The PDK used here is ASAP7 with modified .lib files: the timing, capacitance and power values were changed, while the .lef, .gds and wire RC files are unchanged. All results below are for the modified .lib, and differ from what the original PDK gives.

File: src/rtl/multicycle_seq.sv
// -----------------------------------------------------------------------------
// multicycle_seq
//
// Multi-cycle sequencer for the single-issue MIPS datapath. Each instruction
// steps through FETCH, DECODE, EXEC, optionally MEM, and optionally WB. The
// static decoder outputs (RegWrite, MemRead, MemWrite, NPC source) are gated
// by the current state. This block also owns:
//   - the instruction and data memory request handshakes,
//   - a ready-timeout watchdog that parks the machine in ERR,
//   - a counter of retired instructions.
//
// Parameters
//   TIMEOUT_CYC  Number of cycles spent waiting on a ready before a bus error
//                (1 .. 2^TO_W-1).
//   TO_W         Width of the watchdog counter.
//   CNT_W        Width of the retired-instruction counter.
//
// Ports
//   clk_i             Rising-edge clock.
//   rst_ni            Synchronous reset, active low.
//   run_i             Start the next fetch; only looked at in IDLE.
//   imem_ready_i      Instruction memory data is valid this cycle.
//   dmem_ready_i      Data memory access completes this cycle.
//   dec_mem_read_i    Decoder MemRead for the instruction held in IR.
//   dec_mem_write_i   Decoder MemWrite.
//   dec_reg_write_i   Decoder RegWrite.
//   dec_npc_from_i    Decoder NPC source (00 PC+4, 01 branch, 10 jump).
//   imem_req_o        Instruction fetch request.
//   ir_we_o           Load the instruction register.
//   dmem_rd_o         Data memory read request.
//   dmem_wr_o         Data memory write request.
//   rf_we_o           Register-file write enable.
//   pc_we_o           PC update strobe; one pulse per retired instruction.
//   npc_sel_o         NPC source shown alongside pc_we_o (00 otherwise).
//   state_o           Current state: IDLE=0 FETCH=1 DECODE=2 EXEC=3 MEM=4
//                     WB=5 ERR=7.
//   bus_err_o         Sticky timeout error flag.
//   instret_o         Retired-instruction count (wraps silently).
// -----------------------------------------------------------------------------
module multicycle_seq #(
  parameter int TIMEOUT_CYC = 64,
  parameter int TO_W        = 8,
  parameter int CNT_W       = 32
) (
  input  logic             clk_i,
  input  logic             rst_ni,
  input  logic             run_i,
  input  logic             imem_ready_i,
  input  logic             dmem_ready_i,
  input  logic             dec_mem_read_i,
  input  logic             dec_mem_write_i,
  input  logic             dec_reg_write_i,
  input  logic [1:0]       dec_npc_from_i,
  output logic             imem_req_o,
  output logic             ir_we_o,
  output logic             dmem_rd_o,
  output logic             dmem_wr_o,
  output logic             rf_we_o,
  output logic             pc_we_o,
  output logic [1:0]       npc_sel_o,
  output logic [2:0]       state_o,
  output logic             bus_err_o,
  output logic [CNT_W-1:0] instret_o
);

  typedef enum logic [2:0] {
    S_IDLE   = 3'd0,
    S_FETCH  = 3'd1,
    S_DECODE = 3'd2,
    S_EXEC   = 3'd3,
    S_MEM    = 3'd4,
    S_WB     = 3'd5,
    S_ERR    = 3'd7
  } state_e;

  localparam logic [TO_W-1:0] WDOG_LIMIT = TO_W'(TIMEOUT_CYC - 1);

  state_e           state_q, state_d;
  logic [TO_W-1:0]  wdog_q, wdog_d;
  logic             bus_err_q, bus_err_d;
  logic [CNT_W-1:0] instret_q;

  logic isLoad;
  logic isStore;
  logic isMemOp;

  // When the decoder flags both a read and a write, the instruction is
  // handled purely as a load, so the store view masks out the read case.
  assign isLoad  = dec_mem_read_i;
  assign isStore = dec_mem_write_i & ~dec_mem_read_i;
  assign isMemOp = dec_mem_read_i | dec_mem_write_i;

  // Next-state and strobe decode. Strobes depend on the current state plus
  // the ready inputs, so they are combinational. The watchdog counts wait
  // cycles in FETCH and MEM. On the cycle the count hits the limit, a ready
  // still takes the normal path. Only a missing ready at that point moves the
  // machine into ERR. Any state change clears the watchdog, so the fetch
  // wait and the memory wait each get the full budget.
  always_comb begin
    state_d    = state_q;
    wdog_d     = wdog_q;
    bus_err_d  = bus_err_q;
    imem_req_o = 1'b0;
    ir_we_o    = 1'b0;
    dmem_rd_o  = 1'b0;
    dmem_wr_o  = 1'b0;
    rf_we_o    = 1'b0;
    pc_we_o    = 1'b0;
    npc_sel_o  = 2'b00;

    case (state_q)
      S_IDLE: begin
        if (run_i) state_d = S_FETCH;
      end
      S_FETCH: begin
        imem_req_o = 1'b1;
        if (imem_ready_i) begin
          ir_we_o = 1'b1;
          state_d = S_DECODE;
        end else if (wdog_q == WDOG_LIMIT) begin
          state_d   = S_ERR;
          bus_err_d = 1'b1;
        end else begin
          wdog_d = wdog_q + 1'b1;
        end
      end
      S_DECODE: begin
        state_d = S_EXEC;
      end
      S_EXEC: begin
        if (isMemOp) begin
          state_d = S_MEM;
        end else if (dec_reg_write_i) begin
          state_d = S_WB;
        end else begin
          pc_we_o   = 1'b1;
          npc_sel_o = dec_npc_from_i;
          state_d   = S_IDLE;
        end
      end
      S_MEM: begin
        dmem_rd_o = isLoad;
        dmem_wr_o = isStore;
        if (dmem_ready_i) begin
          if (isLoad) begin
            state_d = S_WB;
          end else begin
            pc_we_o = 1'b1;
            state_d = S_IDLE;
          end
        end else if (wdog_q == WDOG_LIMIT) begin
          state_d   = S_ERR;
          bus_err_d = 1'b1;
        end else begin
          wdog_d = wdog_q + 1'b1;
        end
      end
      S_WB: begin
        rf_we_o   = dec_reg_write_i;
        pc_we_o   = 1'b1;
        npc_sel_o = dec_npc_from_i;
        state_d   = S_IDLE;
      end
      S_ERR: begin
        bus_err_d = 1'b1;
      end
      default: begin
        state_d = S_IDLE;
      end
    endcase

    if (state_d != state_q) wdog_d = '0;
  end

  // State, watchdog, error flag and retire counter. Reset takes priority
  // over everything, including an access still in flight. Because the
  // request strobes are decoded from state, they drop on the cycle after
  // reset. The retire counter advances on each PC update and wraps at 2^CNT_W.
  always_ff @(posedge clk_i) begin
    if (!rst_ni) begin
      state_q   <= S_IDLE;
      wdog_q    <= '0;
      bus_err_q <= 1'b0;
      instret_q <= '0;
    end else begin
      state_q   <= state_d;
      wdog_q    <= wdog_d;
      bus_err_q <= bus_err_d;
      instret_q <= instret_q + {{(CNT_W-1){1'b0}}, pc_we_o};
    end
  end

  assign state_o   = state_q;
  assign bus_err_o = bus_err_q;
  assign instret_o = instret_q;

endmodule

File: config.mk
export PLATFORM = asap7
export DESIGN_NAME = multicycle_seq
export DESIGN_NICKNAME = d
export VERILOG_FILES = /design/src/rtl/multicycle_seq.sv
export SDC_FILE = /design/constraint.sdc
export NUM_CORES = 1
export LEC_CHECK = 0
export BUFFER_PORTS_ARGS = -buffer_cell BUFx3_ASAP7_75t_R
export CAP_MARGIN = 0
export CORE_ASPECT_RATIO = 0.9
export CORE_MARGIN = 1
export CORE_UTILIZATION = 47
export CORNER = TC
export DETAILED_ROUTE_END_ITERATION = 7
export MAX_ROUTING_LAYER = M5
export PLACE_DENSITY = 0.71
export SETUP_SLACK_MARGIN = 40.0
export SLEW_MARGIN = 20
export SYNTH_ARGS = -nofsm -noshare
export SYNTH_HDL_FRONTEND = slang
export SYNTH_SLANG_ARGS = --single-unit
export TC_NLDM_LIB_FILES = /design/modified/asap7sc7p5t_AO_RVT_TT_nldm_211120.lib /design/modified/asap7sc7p5t_INVBUF_RVT_TT_nldm_220122.lib /design/modified/asap7sc7p5t_OA_RVT_TT_nldm_211120.lib /design/modified/asap7sc7p5t_SIMPLE_RVT_TT_nldm_211120.lib /design/modified/asap7sc7p5t_SEQ_RVT_TT_nldm_220123.lib
export TNS_END_PERCENT = 50
File: constraint.sdc
# times in ps, capacitances in fF
create_clock -name clk_i -period 491 [get_ports clk_i]
set_input_delay 98.2 -clock clk_i [delete_from_list [all_inputs] [get_ports clk_i]]
set_output_delay 98.2 -clock clk_i [all_outputs]
set_load 5 [all_outputs]
File: asap7_excerpts/config.mk
# Some lines of asap7/config.mk
# A value set with ?= is a default, which the design's own settings replace.
export DONT_USE_CELLS          = *x1p*_ASAP7* *xp*_ASAP7*
export DONT_USE_CELLS          += SDF* ICG*
export IO_PLACER_H             ?= M4
export IO_PLACER_V             ?= M5
export PLACE_DENSITY ?= 0.60
export MIN_ROUTING_LAYER       ?= M2
export MIN_CLK_ROUTING_LAYER   ?= M4
export MAX_ROUTING_LAYER       ?= M7
File: asap7_excerpts/tech.lef
# Some lines of asap7/lef/asap7_tech_1x_201209.lef
LAYER M2
  TYPE ROUTING ;
  DIRECTION HORIZONTAL ;
  WIDTH 0.018 ;
  PITCH 0.045 0.036 ;
END M2
LAYER M3
  TYPE ROUTING ;
  DIRECTION VERTICAL ;
  PITCH 0.036 ;
  WIDTH 0.018 ;
END M3
LAYER M4
  TYPE ROUTING ;
  DIRECTION HORIZONTAL ;
  PITCH 0.048 ;
  WIDTH 0.024 ;
END M4
LAYER M5
  TYPE ROUTING ;
  DIRECTION VERTICAL ;
  PITCH 0.048 ;
  WIDTH 0.024 ;
END M5
LAYER M6
  TYPE ROUTING ;
  DIRECTION HORIZONTAL ;
  PITCH 0.064 ;
  WIDTH 0.032 ;
END M6
LAYER M7
  TYPE ROUTING ;
  DIRECTION VERTICAL ;
  PITCH 0.064 ;
  WIDTH 0.032 ;
  TYPE ROUTING ;
  DIRECTION VERTICAL ;
END M7
# Some lines of asap7/lef/asap7sc7p5t_28_R_1x_220121a.lef
SITE asap7sc7p5t
  CLASS CORE ;
  SIZE 0.054 BY 0.270 ;
END asap7sc7p5t
File: asap7_excerpts/setRC.tcl
# Some lines of asap7/setRC.tcl
# Resistance in kohm and capacitance in fF, per um of wire. Final timing uses extracted values instead.
set_layer_rc -layer M2 -resistance 4.62311E-02 -capacitance 1.84542E-01
set_layer_rc -layer M3 -resistance 3.63251E-02 -capacitance 1.53955E-01
set_layer_rc -layer M4 -resistance 2.03083E-02 -capacitance 1.89434E-01
set_layer_rc -layer M5 -resistance 1.93005E-02 -capacitance 1.71593E-01
set_layer_rc -layer M6 -resistance 1.18619E-02 -capacitance 1.76146E-01
set_layer_rc -layer M7 -resistance 1.25311E-02 -capacitance 1.47030E-01
set_wire_rc -signal -resistance 3.23151E-02 -capacitance 1.73323E-01
set_wire_rc -clock -resistance 5.13971E-02 -capacitance 1.44549E-01
File: asap7_excerpts/modified/cells.lib
/* modified .lib: these are not the original PDK's values */
/* Excerpt of the modified library that the flow read. Cells: for some kinds of gate, the type with
   the most total area after synthesis of the first run. It also covers part of the worst setup path
   after synthesis of the first run. Delay tables are given for some arcs of that path, cut to the
   rows and columns near its slews and loads. Further tables are examples, with their first few
   index points only. Units and nominal conditions, the same in each file, are given once. Other
   cells, attributes and tables are omitted. */
/* /design/modified/asap7sc7p5t_AO_RVT_TT_nldm_211120.lib (modified) */
library (asap7sc7p5t_AO_RVT_TT_nldm_211120) {
  delay_model : table_lookup;
  capacitive_load_unit (1,ff);
  leakage_power_unit : "1pW";
  time_unit : "1ps";
  voltage_unit : "1V";
  nom_voltage : 0.7;
  lu_table_template (delay_template_7x7_x1) {
    variable_1 : input_net_transition;
    variable_2 : total_output_net_capacitance;
  }
  cell (AO21x1_ASAP7_75t_R) {
    area : 0.08748;
    leakage_power () {
      value : 247.519;
    }
    pin (Y) {
      direction : output;
      function : "(A1 * A2) + (B)";
    }
    pin (A1) {
      direction : input;
      capacitance : 0.583826;
    }
    pin (A2) {
      direction : input;
      capacitance : 0.598521;
    }
    pin (B) {
      direction : input;
      capacitance : 0.599274;
    }
  }
  cell (AO31x2_ASAP7_75t_R) {
    area : 0.23328;
    pin (Y) {
      direction : output;
      function : "(A1 * A2 * A3) + (B)";
      timing () {
        related_pin : "A2";
        timing_sense : positive_unate;
        timing_type : combinational;
        cell_fall (delay_template_7x7_x1) {
          index_1 ("20, 40, 80");
          index_2 ("2.88, 5.76");
          values ( \
            "29.8102, 35.7914", \
            "34.706, 40.8117", \
            "41.6378, 47.9035" \
          );
        }
      }
    }
    pin (A1) {
      direction : input;
      capacitance : 1.16294;
    }
    pin (A2) {
      direction : input;
      capacitance : 1.08249;
    }
    pin (A3) {
      direction : input;
      capacitance : 1.07168;
    }
    pin (B) {
      direction : input;
      capacitance : 0.957364;
    }
  }
}
/* /design/modified/asap7sc7p5t_INVBUF_RVT_TT_nldm_220122.lib (modified) */
library (asap7sc7p5t_INVBUF_RVT_TT_nldm_211120) {
  lu_table_template (delay_template_7x7_x1) {
    variable_1 : input_net_transition;
    variable_2 : total_output_net_capacitance;
  }
  cell (BUFx2_ASAP7_75t_R) {
    area : 0.0729;
    leakage_power () {
      value : 230.56;
    }
    pin (Y) {
      direction : output;
      function : "A";
    }
    pin (A) {
      direction : input;
      capacitance : 0.667849;
    }
  }
  cell (BUFx6f_ASAP7_75t_R) {
    area : 0.1458;
    pin (Y) {
      direction : output;
      function : "A";
      timing () {
        related_pin : "A";
        timing_sense : positive_unate;
        timing_type : combinational;
        cell_fall (delay_template_7x7_x1) {
          index_1 ("10, 20, 40");
          index_2 ("5.76, 11.52, 23.04");
          values ( \
            "22.5279, 26.7851, 34.3804", \
            "26.5312, 30.7888, 38.366", \
            "33.4506, 37.8561, 45.4955" \
          );
        }
      }
    }
    pin (A) {
      direction : input;
      capacitance : 1.50359;
    }
  }
  cell (INVx1_ASAP7_75t_R) {
    area : 0.04374;
    leakage_power () {
      value : 60.879;
    }
    pin (Y) {
      direction : output;
      function : "!A";
    }
    pin (A) {
      direction : input;
      capacitance : 0.731515;
    }
  }
  cell (INVx3_ASAP7_75t_R) {
    area : 0.0729;
    pin (Y) {
      direction : output;
      function : "!A";
      timing () {
        related_pin : "A";
        timing_sense : negative_unate;
        timing_type : combinational;
        cell_fall (delay_template_7x7_x1) {
          index_1 ("40, 80");
          index_2 ("5.76, 11.52");
          values ( \
            "24.7877, 34.9164", \
            "33.1463, 47.1511" \
          );
        }
      }
    }
    pin (A) {
      direction : input;
      capacitance : 2.08489;
    }
  }
}
/* /design/modified/asap7sc7p5t_OA_RVT_TT_nldm_211120.lib (modified) */
library (asap7sc7p5t_OA_RVT_TT_nldm_211120) {
  lu_table_template (delay_template_7x7_x1) {
    variable_1 : input_net_transition;
    variable_2 : total_output_net_capacitance;
  }
  cell (OAI21x1_ASAP7_75t_R) {
    area : 0.11664;
    leakage_power () {
      value : 231.14;
    }
    pin (Y) {
      direction : output;
      function : "(!A1 * !A2) + (!B)";
      timing () {
        related_pin : "A1";
        timing_sense : negative_unate;
        timing_type : combinational;
        cell_rise (delay_template_7x7_x1) {
          index_1 ("10, 20");
          index_2 ("0.72, 1.44");
          values ( \
            "19.1947, 23.8577", \
            "24.2922, 29.1973" \
          );
        }
      }
    }
    pin (A1) {
      direction : input;
      capacitance : 1.29038;
    }
    pin (A2) {
      direction : input;
      capacitance : 1.1049;
    }
    pin (B) {
      direction : input;
      capacitance : 1.4508;
    }
  }
}
/* /design/modified/asap7sc7p5t_SIMPLE_RVT_TT_nldm_211120.lib (modified) */
library (asap7sc7p5t_SIMPLE_RVT_TT_nldm_211120) {
  lu_table_template (delay_template_7x7_x1) {
    variable_1 : input_net_transition;
    variable_2 : total_output_net_capacitance;
  }
  power_lut_template (power_template_7x7_x1) {
    variable_1 : input_transition_time;
    variable_2 : total_output_net_capacitance;
  }
  cell (AND2x2_ASAP7_75t_R) {
    area : 0.08748;
    leakage_power () {
      value : 190.228;
    }
    pin (Y) {
      direction : output;
      function : "(A * B)";
    }
    pin (A) {
      direction : input;
      capacitance : 0.43016;
    }
    pin (B) {
      direction : input;
      capacitance : 0.468427;
    }
  }
  cell (AND3x2_ASAP7_75t_R) {
    area : 0.10206;
    pin (Y) {
      direction : output;
      function : "(A * B * C)";
      timing () {
        related_pin : "C";
        timing_sense : positive_unate;
        timing_type : combinational;
        cell_rise (delay_template_7x7_x1) {
          index_1 ("20, 40");
          index_2 ("1.44, 2.88");
          values ( \
            "29.6668, 33.6778", \
            "32.6877, 36.7444" \
          );
        }
      }
    }
    pin (A) {
      direction : input;
      capacitance : 0.525508;
    }
    pin (B) {
      direction : input;
      capacitance : 0.490216;
    }
    pin (C) {
      direction : input;
      capacitance : 0.519861;
    }
  }
  cell (NAND2x1_ASAP7_75t_R) {
    area : 0.08748;
    leakage_power () {
      value : 209.842;
    }
    pin (Y) {
      direction : output;
      function : "(!A) + (!B)";
      timing () {
        related_pin : "A";
        timing_sense : negative_unate;
        timing_type : combinational;
        cell_rise (delay_template_7x7_x1) {
          index_1 ("5, 10, 20");
          index_2 ("0.72, 1.44, 2.88");
          values ( \
            "16.6034, 21.3461, 30.5965", \
            "19.348, 24.2464, 33.4659", \
            "25.2011, 30.0072, 39.341" \
          );
        }
      }
    }
    pin (A) {
      direction : input;
      capacitance : 1.04959;
    }
    pin (B) {
      direction : input;
      capacitance : 1.04975;
    }
  }
  cell (NOR2x1_ASAP7_75t_R) {
    area : 0.08748;
    leakage_power () {
      value : 102.578;
    }
    pin (Y) {
      direction : output;
      function : "(!A * !B)";
      timing () {
        related_pin : "A";
        timing_sense : negative_unate;
        timing_type : combinational;
        cell_rise (delay_template_7x7_x1) {
          index_1 ("5, 10, 20");
          index_2 ("0.72, 1.44");
          values ( \
            "8.45149, 11.0064", \
            "9.82071, 12.3957", \
            "11.9946, 14.86" \
          );
        }
      }
    }
    pin (A) {
      direction : input;
      capacitance : 1.02139;
    }
    pin (B) {
      direction : input;
      capacitance : 1.03752;
    }
  }
  cell (OR3x1_ASAP7_75t_R) {
    area : 0.08748;
    leakage_power () {
      value : 168.925;
    }
    pin (Y) {
      direction : output;
      function : "(A) + (B) + (C)";
      internal_power () {
        related_pin : "C";
        rise_power (power_template_7x7_x1) {
          index_1 ("5, 10");
          index_2 ("0.72, 1.44");
          values ( \
            "0.0937004, 0.0976208", \
            "0.0902457, 0.0940932" \
          );
        }
      }
    }
    pin (A) {
      direction : input;
      capacitance : 0.721641;
    }
    pin (B) {
      direction : input;
      capacitance : 0.674736;
    }
    pin (C) {
      direction : input;
      capacitance : 0.675085;
    }
  }
  cell (OR5x1_ASAP7_75t_R) {
    area : 0.11664;
    pin (Y) {
      direction : output;
      function : "(A) + (B) + (C) + (D) + (E)";
      timing () {
        related_pin : "E";
        timing_sense : positive_unate;
        timing_type : combinational;
        cell_fall (delay_template_7x7_x1) {
          index_1 ("5, 10, 20");
          index_2 ("1.44, 2.88");
          values ( \
            "45.9869, 52.6514", \
            "46.9669, 53.6699", \
            "48.7056, 55.4031" \
          );
        }
      }
    }
    pin (A) {
      direction : input;
      capacitance : 0.630326;
    }
    pin (B) {
      direction : input;
      capacitance : 0.572994;
    }
    pin (C) {
      direction : input;
      capacitance : 0.570967;
    }
    pin (D) {
      direction : input;
      capacitance : 0.571736;
    }
    pin (E) {
      direction : input;
      capacitance : 0.617252;
    }
  }
  cell (XNOR2x2_ASAP7_75t_R) {
    area : 0.16038;
    leakage_power () {
      value : 359.536;
    }
    pin (Y) {
      direction : output;
      function : "(A * B) + (!A * !B)";
      timing () {
        related_pin : "A";
        timing_sense : positive_unate;
        timing_type : combinational;
        when : "B";
        cell_rise (delay_template_7x7_x1) {
          index_1 ("5, 10");
          index_2 ("1.44, 2.88, 5.76");
          values ( \
            "24.802, 28.9877, 36.1758", \
            "26.1096, 30.2948, 37.4844" \
          );
        }
      }
      internal_power () {
        related_pin : "B";
        when : "!A";
        rise_power (power_template_7x7_x1) {
          index_1 ("5, 10, 20");
          index_2 ("1.44, 2.88");
          values ( \
            "0.450516, 0.457727", \
            "0.446873, 0.453785", \
            "0.44151, 0.448422" \
          );
        }
      }
    }
    pin (A) {
      direction : input;
      capacitance : 1.25472;
    }
    pin (B) {
      direction : input;
      capacitance : 1.21305;
    }
  }
}
/* /design/modified/asap7sc7p5t_SEQ_RVT_TT_nldm_220123.lib (modified) */
library (asap7sc7p5t_SEQ_RVT_TT_nldm_220123) {
  lu_table_template (delay_template_7x7) {
    variable_1 : input_net_transition;
    variable_2 : total_output_net_capacitance;
  }
  power_lut_template (passive_power_template_7x1) {
    variable_1 : input_transition_time;
  }
  cell (DFFHQNx1_ASAP7_75t_R) {
    area : 0.2916;
    leakage_power () {
      value : 307.848;
    }
    pin (QN) {
      direction : output;
      function : "IQN";
      timing () {
        related_pin : "CLK";
        timing_sense : non_unate;
        timing_type : rising_edge;
        cell_rise (delay_template_7x7) {
          index_1 ("5, 10");
          index_2 ("2.88, 5.76");
          values ( \
            "78.7973, 96.3633", \
            "81.0847, 98.6484" \
          );
        }
      }
    }
    pin (CLK) {
      direction : input;
      capacitance : 0.607662;
      internal_power () {
        when : "(!D * !QN)";
        fall_power (passive_power_template_7x1) {
          index_1 ("5, 10");
          values ( \
            "0.568099, 0.564701" \
          );
        }
      }
    }
    pin (D) {
      direction : input;
      capacitance : 0.715292;
    }
    ff (IQN,IQNN) {
      clocked_on : "CLK";
      next_state : "!D";
    }
  }
}
The following results are with the modified .lib, not the original.
Yosys cells after proc, flatten, opt, wreduce, memory -nomap -nowiden --
Index checks and enable logic that the tools add are counted. Widths: inputs -> output; s select.
Operators by class: equal/unequal tests 10, reductions and logical operators 6, bitwise gates (word level) 4, add/sub/neg operators 2, mux-type cells 30
Operator list (number):
- $add 32x1->32 | 1
- $mux 8 | 3
- $mux 3 | 7
- $pmux 3 s6 | 1
- $pmux 8 s2 | 1
- $mux 1 | 13
- $eq 3x3->1 const B | 3
- $add 8x1->8 const B | 1
- $eq 8x6->1 const B | 1
- $eq 3x2->1 const B | 2
- $pmux 1 s3 | 2
- $reduce_and 3->1 | 2
- $mux 2 | 2
- $ne 2x2->1 const B | 2
- $pmux 2 s2 | 1
- $eq 3x1->1 const B | 1
- $logic_not 3->1 | 1
- $ne 3x3->1 | 1
- $reduce_bool 3->1 | 1
- $not 1->1 | 2
- $reduce_bool 2->1 | 1
- $reduce_or 2->1 | 1
- $and 1x1->1 | 1
- $or 1x1->1 | 1
Word-level totals: bits of input ports 10, bits in registers 44, output and inout bits 44

Depth between registers and ports, before layout --
Gate-level depths: netlist of the first run.
depth in word-level cells 6, gate-level depth with buffers 7, gate-level depth less buffers 6

Least setup slack after synthesis of the first run --
No wires, ideal clock.
path type flip-flop to flip-flop, start register state_q[1], in the netlist state_o[1], end register instret_q[23], in the netlist instret_o[23], cell stages (with the launch flop) 8, data arrival time 356.4 ps, data required time 464.3 ps, path slack 107.9 ps, period minus slack after synthesis 383.1 ps, setup time 26.7 ps, buffers on the path 1, cells stage by stage DFFHQNx1 > INVx3 > OR4x1 > AO31x2 > OR5x1 > BUFx6f > OAI21x1 > AND3x2
Between the ends: longest elaborated chain between the ends 3, elaborated cells between the ends (all ways) 5
RTL lines:
- start, declared | RTL line 78 | state_e state_q, state_d;
- start signal, assigned | RTL line 186 | state_q <= state_d;
- $eq 3x3->1 or $eq 3x2->1 (tied branches) | RTL line 111 | case (state_q)
- $pmux 1 s3 * | RTL line 111
- $add 32x1->32 * | RTL line 189 | instret_q <= instret_q + {{(CNT_W-1){1'b0}}, pc_we_o};
- end signal, assigned | RTL line 189
- end, declared | RTL line 81 | logic [CNT_W-1:0] instret_q;
Every way passes the cells marked *; elsewhere a longest branch is shown, timed or not. A chain may end at the register's enable or synchronous reset.

Final worst setup path of the first run --
start register state_q[2], in the netlist state_o[2], end output port pc_we_o
Between the ends: longest elaborated chain between the ends 2, elaborated cells between the ends (all ways) 4
RTL lines:
- $eq 3x3->1 or $eq 3x2->1 (tied branches) | RTL line 111
- $pmux 1 s3 * | RTL line 111
- end, declared | RTL line 59 | output logic pc_we_o,
Marked as above.

Use of the excerpt's cells after synthesis of the first run --
Instances and area:
- DFFHQNx1 | number 44, total area 12.830 sq um
- OR3x1 | number 39, total area 3.412 sq um
- XNOR2x2 | number 16, total area 2.566 sq um
- AND2x2 | number 22, total area 1.925 sq um
- OAI21x1 | number 16, total area 1.866 sq um
- INVx1 | number 39, total area 1.706 sq um
- NOR2x1 | number 11, total area 0.962 sq um
- OR5x1 | number 7, total area 0.816 sq um
- AO21x1 | number 9, total area 0.787 sq um
- NAND2x1 | number 7, total area 0.612 sq um
- BUFx2 | number 8, total area 0.583 sq um
- AND3x2 | number 5, total area 0.510 sq um
- AO31x2 | number 2, total area 0.467 sq um
- BUFx6f | number 1, total area 0.146 sq um
- INVx3 | number 1, total area 0.073 sq um
- types not in the excerpt (16) | number 74, total area 7.684 sq um
- total | number 301, total area 36.946 sq um

Worst setup path after synthesis of the first run, arc by arc --
No wires, ideal clock.
Launch: path type flip-flop to flip-flop, clock arrival at the launching flip-flop 0.0 ps
Arc by arc:
- DFFHQNx1 | timing arc CLK -> QN, transitions rise -> rise, slew at the input 0.0 ps, fanout 5, load 5.12 fF, cell delay 90.2 ps
- INVx3 | timing arc A -> Y, transitions rise -> fall, slew at the input 73.2 ps, fanout 9, load 10.64 fF, cell delay 43.0 ps
- OR4x1 | timing arc B -> Y, transitions fall -> fall, slew at the input 49.3 ps, fanout 3, load 3.44 fF, cell delay 52.3 ps
- AO31x2 | timing arc A2 -> Y, transitions fall -> fall, slew at the input 30.3 ps, fanout 5, load 3.42 fF, cell delay 33.5 ps
- OR5x1 | timing arc E -> Y, transitions fall -> fall, slew at the input 18.7 ps, fanout 2, load 2.58 fF, cell delay 53.8 ps
- BUFx6f | timing arc A -> Y, transitions fall -> fall, slew at the input 27.5 ps, fanout 10, load 9.74 fF, cell delay 32.1 ps
- OAI21x1 | timing arc A1 -> Y, transitions fall -> rise, slew at the input 18.2 ps, fanout 1, load 0.52 fF, cell delay 22.0 ps
- AND3x2 | timing arc C -> Y, transitions rise -> rise, slew at the input 32.9 ps, fanout 1, load 0.72 fF, cell delay 29.6 ps
At the end point: data arrival time 356.4 ps, data required time 464.3 ps, path slack 107.9 ps

The following results are with the modified .lib, not the original.
==> flow_metrics.py, run 1 <==
metrics = {
    "layout": {
        "stdcell_area_um2": 43.8,
        "drive_above_1_share_pct": 38.7,
        "final_nets": 369,
        "diodes": 0,
        "fin_cells": 419,
        "synthToLayoutAreaGrowth_pct": 18.6,
    },
    "power_and_ir_drop": {
        "power_density_nw_per_um2": 4390,
        "p_int_uw": 137,
        "pwr-share-seq_pct": 54.9,
        "ir_worst_vdd_mv": 1.54,
        "swShare_pct": 29.0,
        "clkPwrFrac_pct": 33.6,
        "power_frac_comb_pct": 11.6,
        "p_sw_uw": 55.8,
        "power_uw": 192,
        "p_leak_uw": 0.0714,
    },
    "logic_synthesis": {
        "synth_top_area_share_pct": 34.7,
        "yosys-top-cells-area": "DFFHQNx1 35%, OR3x1 9.2%, XNOR2x2 6.9%",
        "synth_area_um2": 36.9,
        "synthFlopType": "DFFHQNx1",
        "yosysMostFrequentCell": "DFFHQNx1",
        "ys.warnings.count": 1,
        "ys_seq_area_share_pct": 34.7,
        "ys_types": 31,
        "netlist_instances": 301,
        "synth_fp_nets": 311,
        "syn_area_per_cell_um2": 0.123,
        "netlist_top_cells_count": "44 x DFFHQNx1, 39 x INVx1, 39 x OR3x1, 22 x AND2x2, 18 x AND3x1",
        "ys_async_sr_fraction_pct": 0,
        "synth_top_cell_by_area": "DFFHQNx1",
        "synth-seq-cells": 44,
    },
    "critical_path": {
        "worstPathCellList": "INVx3, OR4x1, NAND3x1, BUFx3",
        "critical_path_arrival_ps": 349,
        "critPathMaxFanout": 7,
        "r2r_slack_ps": 77,
        "path_buf_inv": 2,
        "cp_data_required_time_ps": 393,
        "critPathSlowestCell": "DFFHQNx2",
        "worstSetupPathType": "flip-flop to output pin",
        "endpoint_kind": "output pin",
        "cpPeakStageDelay_ps": 109,
        "crit_family": "flip-flops",
        "startpoint_type": "flip-flop",
    },
    "timing": {
        "clock.fmax_mhz": 2230,
        "post-route-period-util_pct": 91.2,
        "final-setup-viol-count": 0,
        "fin_crit_ps": 448,
        "rsz0062_at_grt": "true",
        "worst_slew_pin_slew_ps": 119,
        "fin_worst_skew_ps": 9.17,
        "drv_slew": 0,
        "hold_viol": 0,
        "max_slew_margin_pct": 62.7,
        "setup_tns_ps": 0,
        "hold_slack_ps": 63.1,
    },
    "run_status": {
        "outcome": "finished clean",
    },
    "routing": {
        "maxUsedRoutingLayer": "M5",
        "first_pass_iters": 3,
        "m3WireLength_um": 314,
        "wl_um": 683,
        "via_count": 2823,
        "dr_wl_m4_um": 52,
        "vias_per_cell": 6.74,
        "drt_first_iter_violations": 80,
        "drtAntennaViolNets": 0,
        "drc": 0,
        "routedWlPerCell_um": 1.63,
        "drt-m2-wl_um": 296,
    },
    "floorplanning": {
        "row_count": 30,
        "die_h_um": 10.4,
        "die_x_um": 11.3,
        "boundaryPins": 54,
        "start_util_pct": 49.1,
        "die_area_um2": 118,
        "core_um2": 75.2,
    },
    "clocking": {
        "numCtsBuffers": 5,
        "cts.sinks": 44,
        "cts_tree": "built",
        "htreeDepth": 2,
        "clkLatencyLatePin_ps": 72,
        "path_clk_slew_ps": 58,
        "cts_max_path_buffers": 2,
        "root_buffer": "BUFx2",
    },
    "global_routing": {
        "grt_max_degree": 36,
        "grt_usage_pct": 9.47,
        "grt_pass1_vias": 2617,
        "grt_first_pass_wirelength_mm": 1.13,
        "grt_overflow": 0,
    },
    "placement": {
        "placement.io_buffers": 53,
        "place_hpwl_um": 518,
        "dpl_cell_area_um2": 42.8,
        "dp_cells": 407,
        "gp_congestion": 0.586,
    },
    "min_path": {
        "hold_class": "primary input to flip-flop",
    },
    "run": {
        "maxCapViolCount": 0,
    },
}
per-layer routing:
metal,vias to the layer above,global-route usage (%)
M1,1150,-
M2,1527,17.5
M3,123,13.6
M4,23,2.51
M5,0,2.08
M6,0,-
M7,-,-
final timing paths:
kind,end,startpoint,depth (start not counted)
worst min-delay path,instret_o[7]$_SDFF_PN0_,rst_ni,2
worst max register to register,wdog_q[1]$_SDFFE_PP0P_,state_o[0]$_SDFF_PN0_,7
worst min register to register,instret_o[30]$_SDFF_PN0_,instret_o[30]$_SDFF_PN0_,2
worst max-delay path,pc_we_o,state_o[2]$_SDFF_PN0_,4
power by group through the flow:
| stage | combinational (uW) | sequential [uW] | clock, uW |
|---|---|---|---|
| 6_report | 22.2 | 106 | 64.6 |
| 4_1_cts | 22.2 | 106 | 64.7 |
| 5_1_grt | 23.1 | 106 | 67.6 |
| 2_1_floorplan | 14.2 | 110 | 0 |
| 3_3_place_gp | 20.2 | 111 | 0 |
| 3_5_place_dp | 20.3 | 111 | 0 |
cell type report:
cell class | count | area, um2
Clock inverter | 2 | 0.175
Multi-Input combinational cell | 203 | 21.2
Sequential cell | 44 | 12.9
Timing Repair Buffer | 63 | 5.51
Tap cell | 60 | 1.75
Inverter | 42 | 1.91
Clock buffer | 5 | 0.365
Fill cell | 427 | 31.4
cell usage in the layout, fill, tap and decap left out:
cell type,count
OR3x1,39
NOR2x1,11
OR2x2,6
DFFHQNx1,42
OA31x2,1
BUFx3,63
NAND3x1,1
AND5x1,2
OA211x2,3
AO31x2,2
AND2x2,22
OR4x1,17
AND3x1,18
AOI211x1,1
AOI21x1,5
XNOR2x2,16
OR5x1,7
NOR3x1,1
AND4x1,5
BUFx2,5
OAI21x1,16
INVx4,2
INVx1,39
AO21x2,1
AND3x2,5
AOI22x1,1
INVx3,2
XOR2x2,2
DFFHQNx2,2
AO21x1,8
NAND2x1,7
OA21x2,6
INVx2,1
cells by family after synthesis:
group           share of synthesized area, %
simple gates                            35.6
buf+inv                                 7.81
compound gates                          14.1
flops                                   34.7
xor+xnor                                7.81
flip-flops by register name (all words and copies together) (netlist names):
| register | flops |
|---|---|
| wdog_q | 8 |
| state_o | 3 |
| instret_o | 32 |
| bus_err_o | 1 |
metrics by stage:
step	utilization [%]	setup slack [ps]
finish	58.2	43.4
global route	58.2	33.2
CTS	58.2	40.5
detailed placement	56.9	53.3
global placement	56.9	59.3
floorplan	-	108
timing repair:
action | CTS | global route
setup endpoints to repair | 3 | 11
setup buffers | 5 | 0
resized for setup | 3 | 1
pin swaps | 1 | 1
hold buffers | 0 | 0
Power figures use the tool's default switching activity.
==> inputs of run 2 (changes only) <==
CORE_ASPECT_RATIO = 1.75   (was 0.9)
clock period = 530 ps   (was 491 ps; I/O delays follow)
The following results are with the modified .lib, not the original.
==> run 2 against run 1 <==
Effect of this change: global-route usage up 0.21 points; final area rose by 2.3%; worst setup slack gained 20 ps; power grew 17%; first-iteration DRC count fell by 63%; critical path type unchanged; largest power group is now clock.
==> flow_metrics.py, run 2 (synthesis gave the netlist of run 1 again) <==
metrics = {
    "clocking": {
        "clkLatencyLatePin_ps": 72,
        "cts.sinks": 44,
        "cts_setup_buffers": 0,
        "cts_hold_buf": 0,
        "root_buffer": "BUFx4",
        "numCtsBuffers": 5,
        "postCtsResizedCells": 0,
        "path_clk_slew_ps": 38,
        "cts_tree": "built",
        "htreeDepth": 2,
        "cts_max_path_buffers": 2,
    },
    "critical_path": {
        "critical_path_arrival_ps": 361,
        "path_buf_inv": 2,
        "cp_data_required_time_ps": 424,
        "worstPathCellList": "BUFx3, NOR2x1, NAND2x1, NAND3x1, BUFx3",
        "endpoint_kind": "output pin",
        "critPathMaxFanout": 12,
        "critPathSlowestCell": "DFFHQNx1",
        "critical_path.most_common_cell": "BUFx3",
        "worstSetupPathType": "flip-flop to output pin",
        "crit_family": "simple AND/OR/NAND/NOR gates",
        "startpoint_type": "flip-flop",
        "cpPeakStageDelay_ps": 87,
    },
    "timing": {
        "hold_viol": 0,
        "post-route-period-util_pct": 88.1,
        "clock.fmax_mhz": 2140,
        "fin_worst_skew_ps": 6.73,
        "rsz0062_at_grt": "false",
        "setup_tns_ps": 0,
        "drv_slew": 0,
        "final-setup-viol-count": 0,
        "fin_ws_ps": 63.1,
        "worst_slew_pin_slew_ps": 121,
        "max_slew_margin_pct": 62.0,
        "fin_crit_ps": 467,
    },
    "routing": {
        "drtAntennaViolNets": 0,
        "first_pass_iters": 2,
        "via_count": 2737,
        "drt-m2-wl_um": 246,
        "wl_um": 691,
        "dr_wl_m4_um": 38,
        "drt_first_iter_violations": 30,
        "vias_per_cell": 6.22,
        "drc": 0,
        "routedWlPerCell_um": 1.57,
        "m3WireLength_um": 373,
    },
    "power_and_ir_drop": {
        "power_uw": 225,
        "p_sw_uw": 55.0,
        "power_density_nw_per_um2": 5030,
        "p_leak_uw": 0.0710,
        "clkPwrFrac_pct": 48.1,
        "ir_worst_vdd_mv": 2.23,
        "pwr-share-seq_pct": 43.3,
        "swShare_pct": 24.4,
        "p_int_uw": 170,
        "power_frac_comb_pct": 8.5,
    },
    "global_routing": {
        "grt_pass1_vias": 2740,
        "globalRoutem2Util_pct": 13.5,
        "m4_usage_pct": 1.89,
        "grt_use_m3_pct": 17.0,
        "grt_usage_pct": 9.68,
        "grt.busiest_layer": "M3",
        "grt_overflow": 0,
        "grt_max_degree": 36,
        "grt_first_pass_wirelength_mm": 1.17,
    },
    "floorplanning": {
        "start_util_pct": 47.9,
        "die_area_um2": 119,
        "boundaryPins": 54,
        "core_um2": 77.1,
        "die_x_um": 8.70,
        "row_count": 43,
        "die_h_um": 13.7,
    },
    "placement": {
        "dpl_cell_area_um2": 43.4,
        "place_hpwl_um": 535,
        "placement.io_buffers": 53,
        "post-place-ws_ps": 105,
        "gp_congestion": 0.551,
    },
    "layout": {
        "final_common_cell": "BUFx3",
        "stdcell_area_um2": 44.8,
        "largest_register_ffs": 32,
        "drive_above_1_share_pct": 37.0,
        "synthToLayoutAreaGrowth_pct": 21.3,
        "final_util_pct": 58.1,
        "final_nets": 363,
        "diodes": 0,
        "layout_common_cells": "57 x BUFx3, 44 x DFFHQNx1, 39 x INVx1, 39 x OR3x1, 22 x AND2x2",
    },
    "run_status": {
        "outcome": "finished clean",
    },
    "min_path": {
        "hold_class": "primary input to flip-flop",
    },
    "run": {
        "maxCapViolCount": 0,
    },
}
[run 2: worst paths after layout]
path | slack, ps | from | end | depth (start not counted)
min reg2reg | 95 | instret_o[30]$_SDFF_PN0_ | instret_o[30]$_SDFF_PN0_ | 2
max | 63 | state_o[0]$_SDFF_PN0_ | pc_we_o | 5
max reg2reg | 114 | state_o[2]$_SDFF_PN0_ | wdog_q[6]$_SDFFE_PP0P_ | 6
min | 74 | rst_ni | instret_o[24]$_SDFF_PN0_ | 2
[run 2: routing by layer]
| layer | share of wire [%] | vias up |
|---|---|---|
| M1 | - | 1139 |
| M2 | 36 | 1448 |
| M3 | 54 | 115 |
| M4 | 5.5 | 35 |
| M5 | 4.6 | 0 |
| M6 | 0 | 0 |
| M7 | 0 | - |
[run 2: per-stage QoR]
step	cells	hold slack, ps
floorplan	301	91.8
global placement	432	94.4
detailed placement	432	96.4
CTS	440	72.7
global route	440	75.0
finish	440	74.4
[run 2: cell type report]
type / count / area (um2)
fillers: 434 / 32.3
multi-input cells: 203 / 21.2
flip-flops and latches: 44 / 12.8
repair buffers: 57 / 4.99
well taps: 86 / 2.51
inverters: 42 / 1.90
clock buffers: 6 / 0.948
clock inverters: 2 / 0.408
[run 2: worst register-to-register path: cells and delay by family, from the launching register on]
family | cells | stage delay (ps)
compound gates | 3 | 197
simple gates | 2 | 74
buf+inv | 1 | 43
flops | 1 | 87
[run 2: power by group through the flow]
stage | sequential (uW) | combinational, uW | clock [uW]
floorplan | 102 | 13.2 | 0
global placement | 102 | 19.2 | 0
detailed placement | 102 | 19.2 | 0
CTS | 97.6 | 19.3 | 110
global route | 97.6 | 20.1 | 112
finish | 97.6 | 19.2 | 108
==> inputs of run 3 (changes only) <==
CTS_BUF_LIST = BUFx2_ASAP7_75t_R   (was not set)
The following results are with the modified .lib, not the original.
==> run 3 against run 2 <==
Effect of this change: clock-buffer cell count fell by 1; sequential share of layout area up 0.32 points; wire length increased by 0.29%; final cell count unchanged; core utilization fell by 0.64 points; die area did not move; sequential power hardly changed; sequential cell count did not move; largest power group is now sequential cells.
==> flow_metrics.py, run 3 (synthesis gave the netlist of run 1 again) <==
metrics = {
    "routing": {
        "drtAntennaViolNets": 0,
        "via_count": 2731,
        "dr_wl_m4_um": 36,
        "vias_per_cell": 6.21,
        "drc": 0,
        "drt_first_iter_violations": 50,
        "drt-m2-wl_um": 247,
        "routedWlPerCell_um": 1.58,
        "m3WireLength_um": 378,
        "first_pass_iters": 2,
        "wl_um": 693,
    },
    "placement": {
        "post-place-ws_ps": 105,
        "place_hpwl_um": 535,
        "gp_congestion": 0.551,
        "placement.io_buffers": 53,
    },
    "timing": {
        "hold_slack_ps": 64.8,
        "final-setup-viol-count": 0,
        "max_slew_margin_pct": 61.2,
        "fin_ws_ps": 58.9,
        "hold_viol": 0,
        "fin_crit_ps": 471,
        "post-route-period-util_pct": 88.9,
        "clock.fmax_mhz": 2120,
        "rsz0062_at_grt": "false",
        "fin_worst_skew_ps": 9.97,
        "worst_slew_pin_slew_ps": 124,
        "setup_tns_ps": 0,
        "drv_slew": 0,
    },
    "critical_path": {
        "critical_path_arrival_ps": 365,
        "cp_data_required_time_ps": 424,
        "startpoint_type": "flip-flop",
        "worstSetupPathType": "flip-flop to output pin",
        "critPathMaxFanout": 12,
        "endpoint_kind": "output pin",
    },
    "clocking": {
        "postCtsResizedCells": 0,
        "cts_max_path_buffers": 2,
        "root_buffer": "BUFx2",
        "clkLatencyLatePin_ps": 75,
        "cts.sinks": 44,
        "path_clk_slew_ps": 63,
        "htreeDepth": 2,
        "cts_setup_buffers": 0,
        "cts_tree": "built",
        "numCtsBuffers": 5,
        "cts_hold_buf": 0,
    },
    "global_routing": {
        "grt_max_degree": 36,
        "grt_pass1_vias": 2720,
        "grt_usage_pct": 9.64,
        "grt_first_pass_wirelength_mm": 1.17,
        "grt_overflow": 0,
    },
    "floorplanning": {
        "core_um2": 77.1,
        "boundaryPins": 54,
        "start_util_pct": 47.9,
        "die_x_um": 8.70,
        "die_h_um": 13.7,
        "die_area_um2": 119,
        "row_count": 43,
    },
    "power_and_ir_drop": {
        "ir_worst_vdd_mv": 1.44,
        "p_leak_uw": 0.0695,
        "power_density_nw_per_um2": 4130,
    },
    "layout": {
        "diodes": 0,
        "final_common_cell": "BUFx3",
        "final_util_pct": 57.5,
        "largest_register_ffs": 32,
        "drive_above_1_share_pct": 37.0,
        "synthToLayoutAreaGrowth_pct": 19.9,
        "layout_common_cells": "57 x BUFx3, 44 x DFFHQNx1, 39 x INVx1, 39 x OR3x1, 22 x AND2x2",
        "final_nets": 363,
    },
    "min_path": {
        "hold_class": "primary input to flip-flop",
    },
    "run_status": {
        "outcome": "finished clean",
    },
    "run": {
        "maxCapViolCount": 0,
    },
}
[run 3: cell types whose count changed in the layout (fill, tap and decap cells not counted), sizes merged]
cell,previous run,this run
BUF,63,62
INV,43,44
[run 3: metrics by stage]
stage	total power, uW	instance area [um2]	cells
5_1_grt	188	44.3	440
3_5_place_dp	121	43.4	432
3_3_place_gp	121	43.4	432
4_1_cts	184	44.3	440
6_report	183	44.3	440
2_1_floorplan	116	36.9	301
[run 3: cell type report]
cell class / count / area [um2]
fillers: 438 / 32.8
multi-input cells: 203 / 21.2
flip-flops and latches: 44 / 12.8
repair buffers: 57 / 4.99
well taps: 86 / 2.51
inverters: 42 / 1.90
clock inverters: 3 / 0.496
clock buffers: 5 / 0.365
[run 3: worst paths after layout]
path	start	endpoint	slack (ps)	depth (start not counted)
worst max-delay path	state_o[0]$_SDFF_PN0_	pc_we_o	59	5
worst min-delay path	rst_ni	instret_o[24]$_SDFF_PN0_	65	2
worst max register to register	state_o[2]$_SDFF_PN0_	wdog_q[6]$_SDFFE_PP0P_	108	6
worst min register to register	instret_o[30]$_SDFF_PN0_	instret_o[30]$_SDFF_PN0_	95	2
[run 3: power breakdown]
part	internal, uW	switching (uW)	leakage (uW)	total (uW)
clock network	22.2	44.0	0.000989	66.2
logic	8.64	10.5	0.0556	19.2
registers	97.1	0.569	0.0129	97.7
[run 3: routing by layer]
metal  GRT usage (%)  part of all wire, %  vias to the layer above
M1                 -                    -                     1139
M2              13.6                   36                     1447
M3              17.0                   55                      109
M4              1.89                  5.2                       36
M5              2.97                  4.5                        0
M6                 -                    0                        0
M7                 -                    0                        -
[run 3: worst max-delay path, stage by stage (launching register included)]
cell	delay, ps
DFFHQNx1	94
BUFx3	44
NOR2x1	19
NAND2x1	33
NAND3x1	58
BUFx3	41
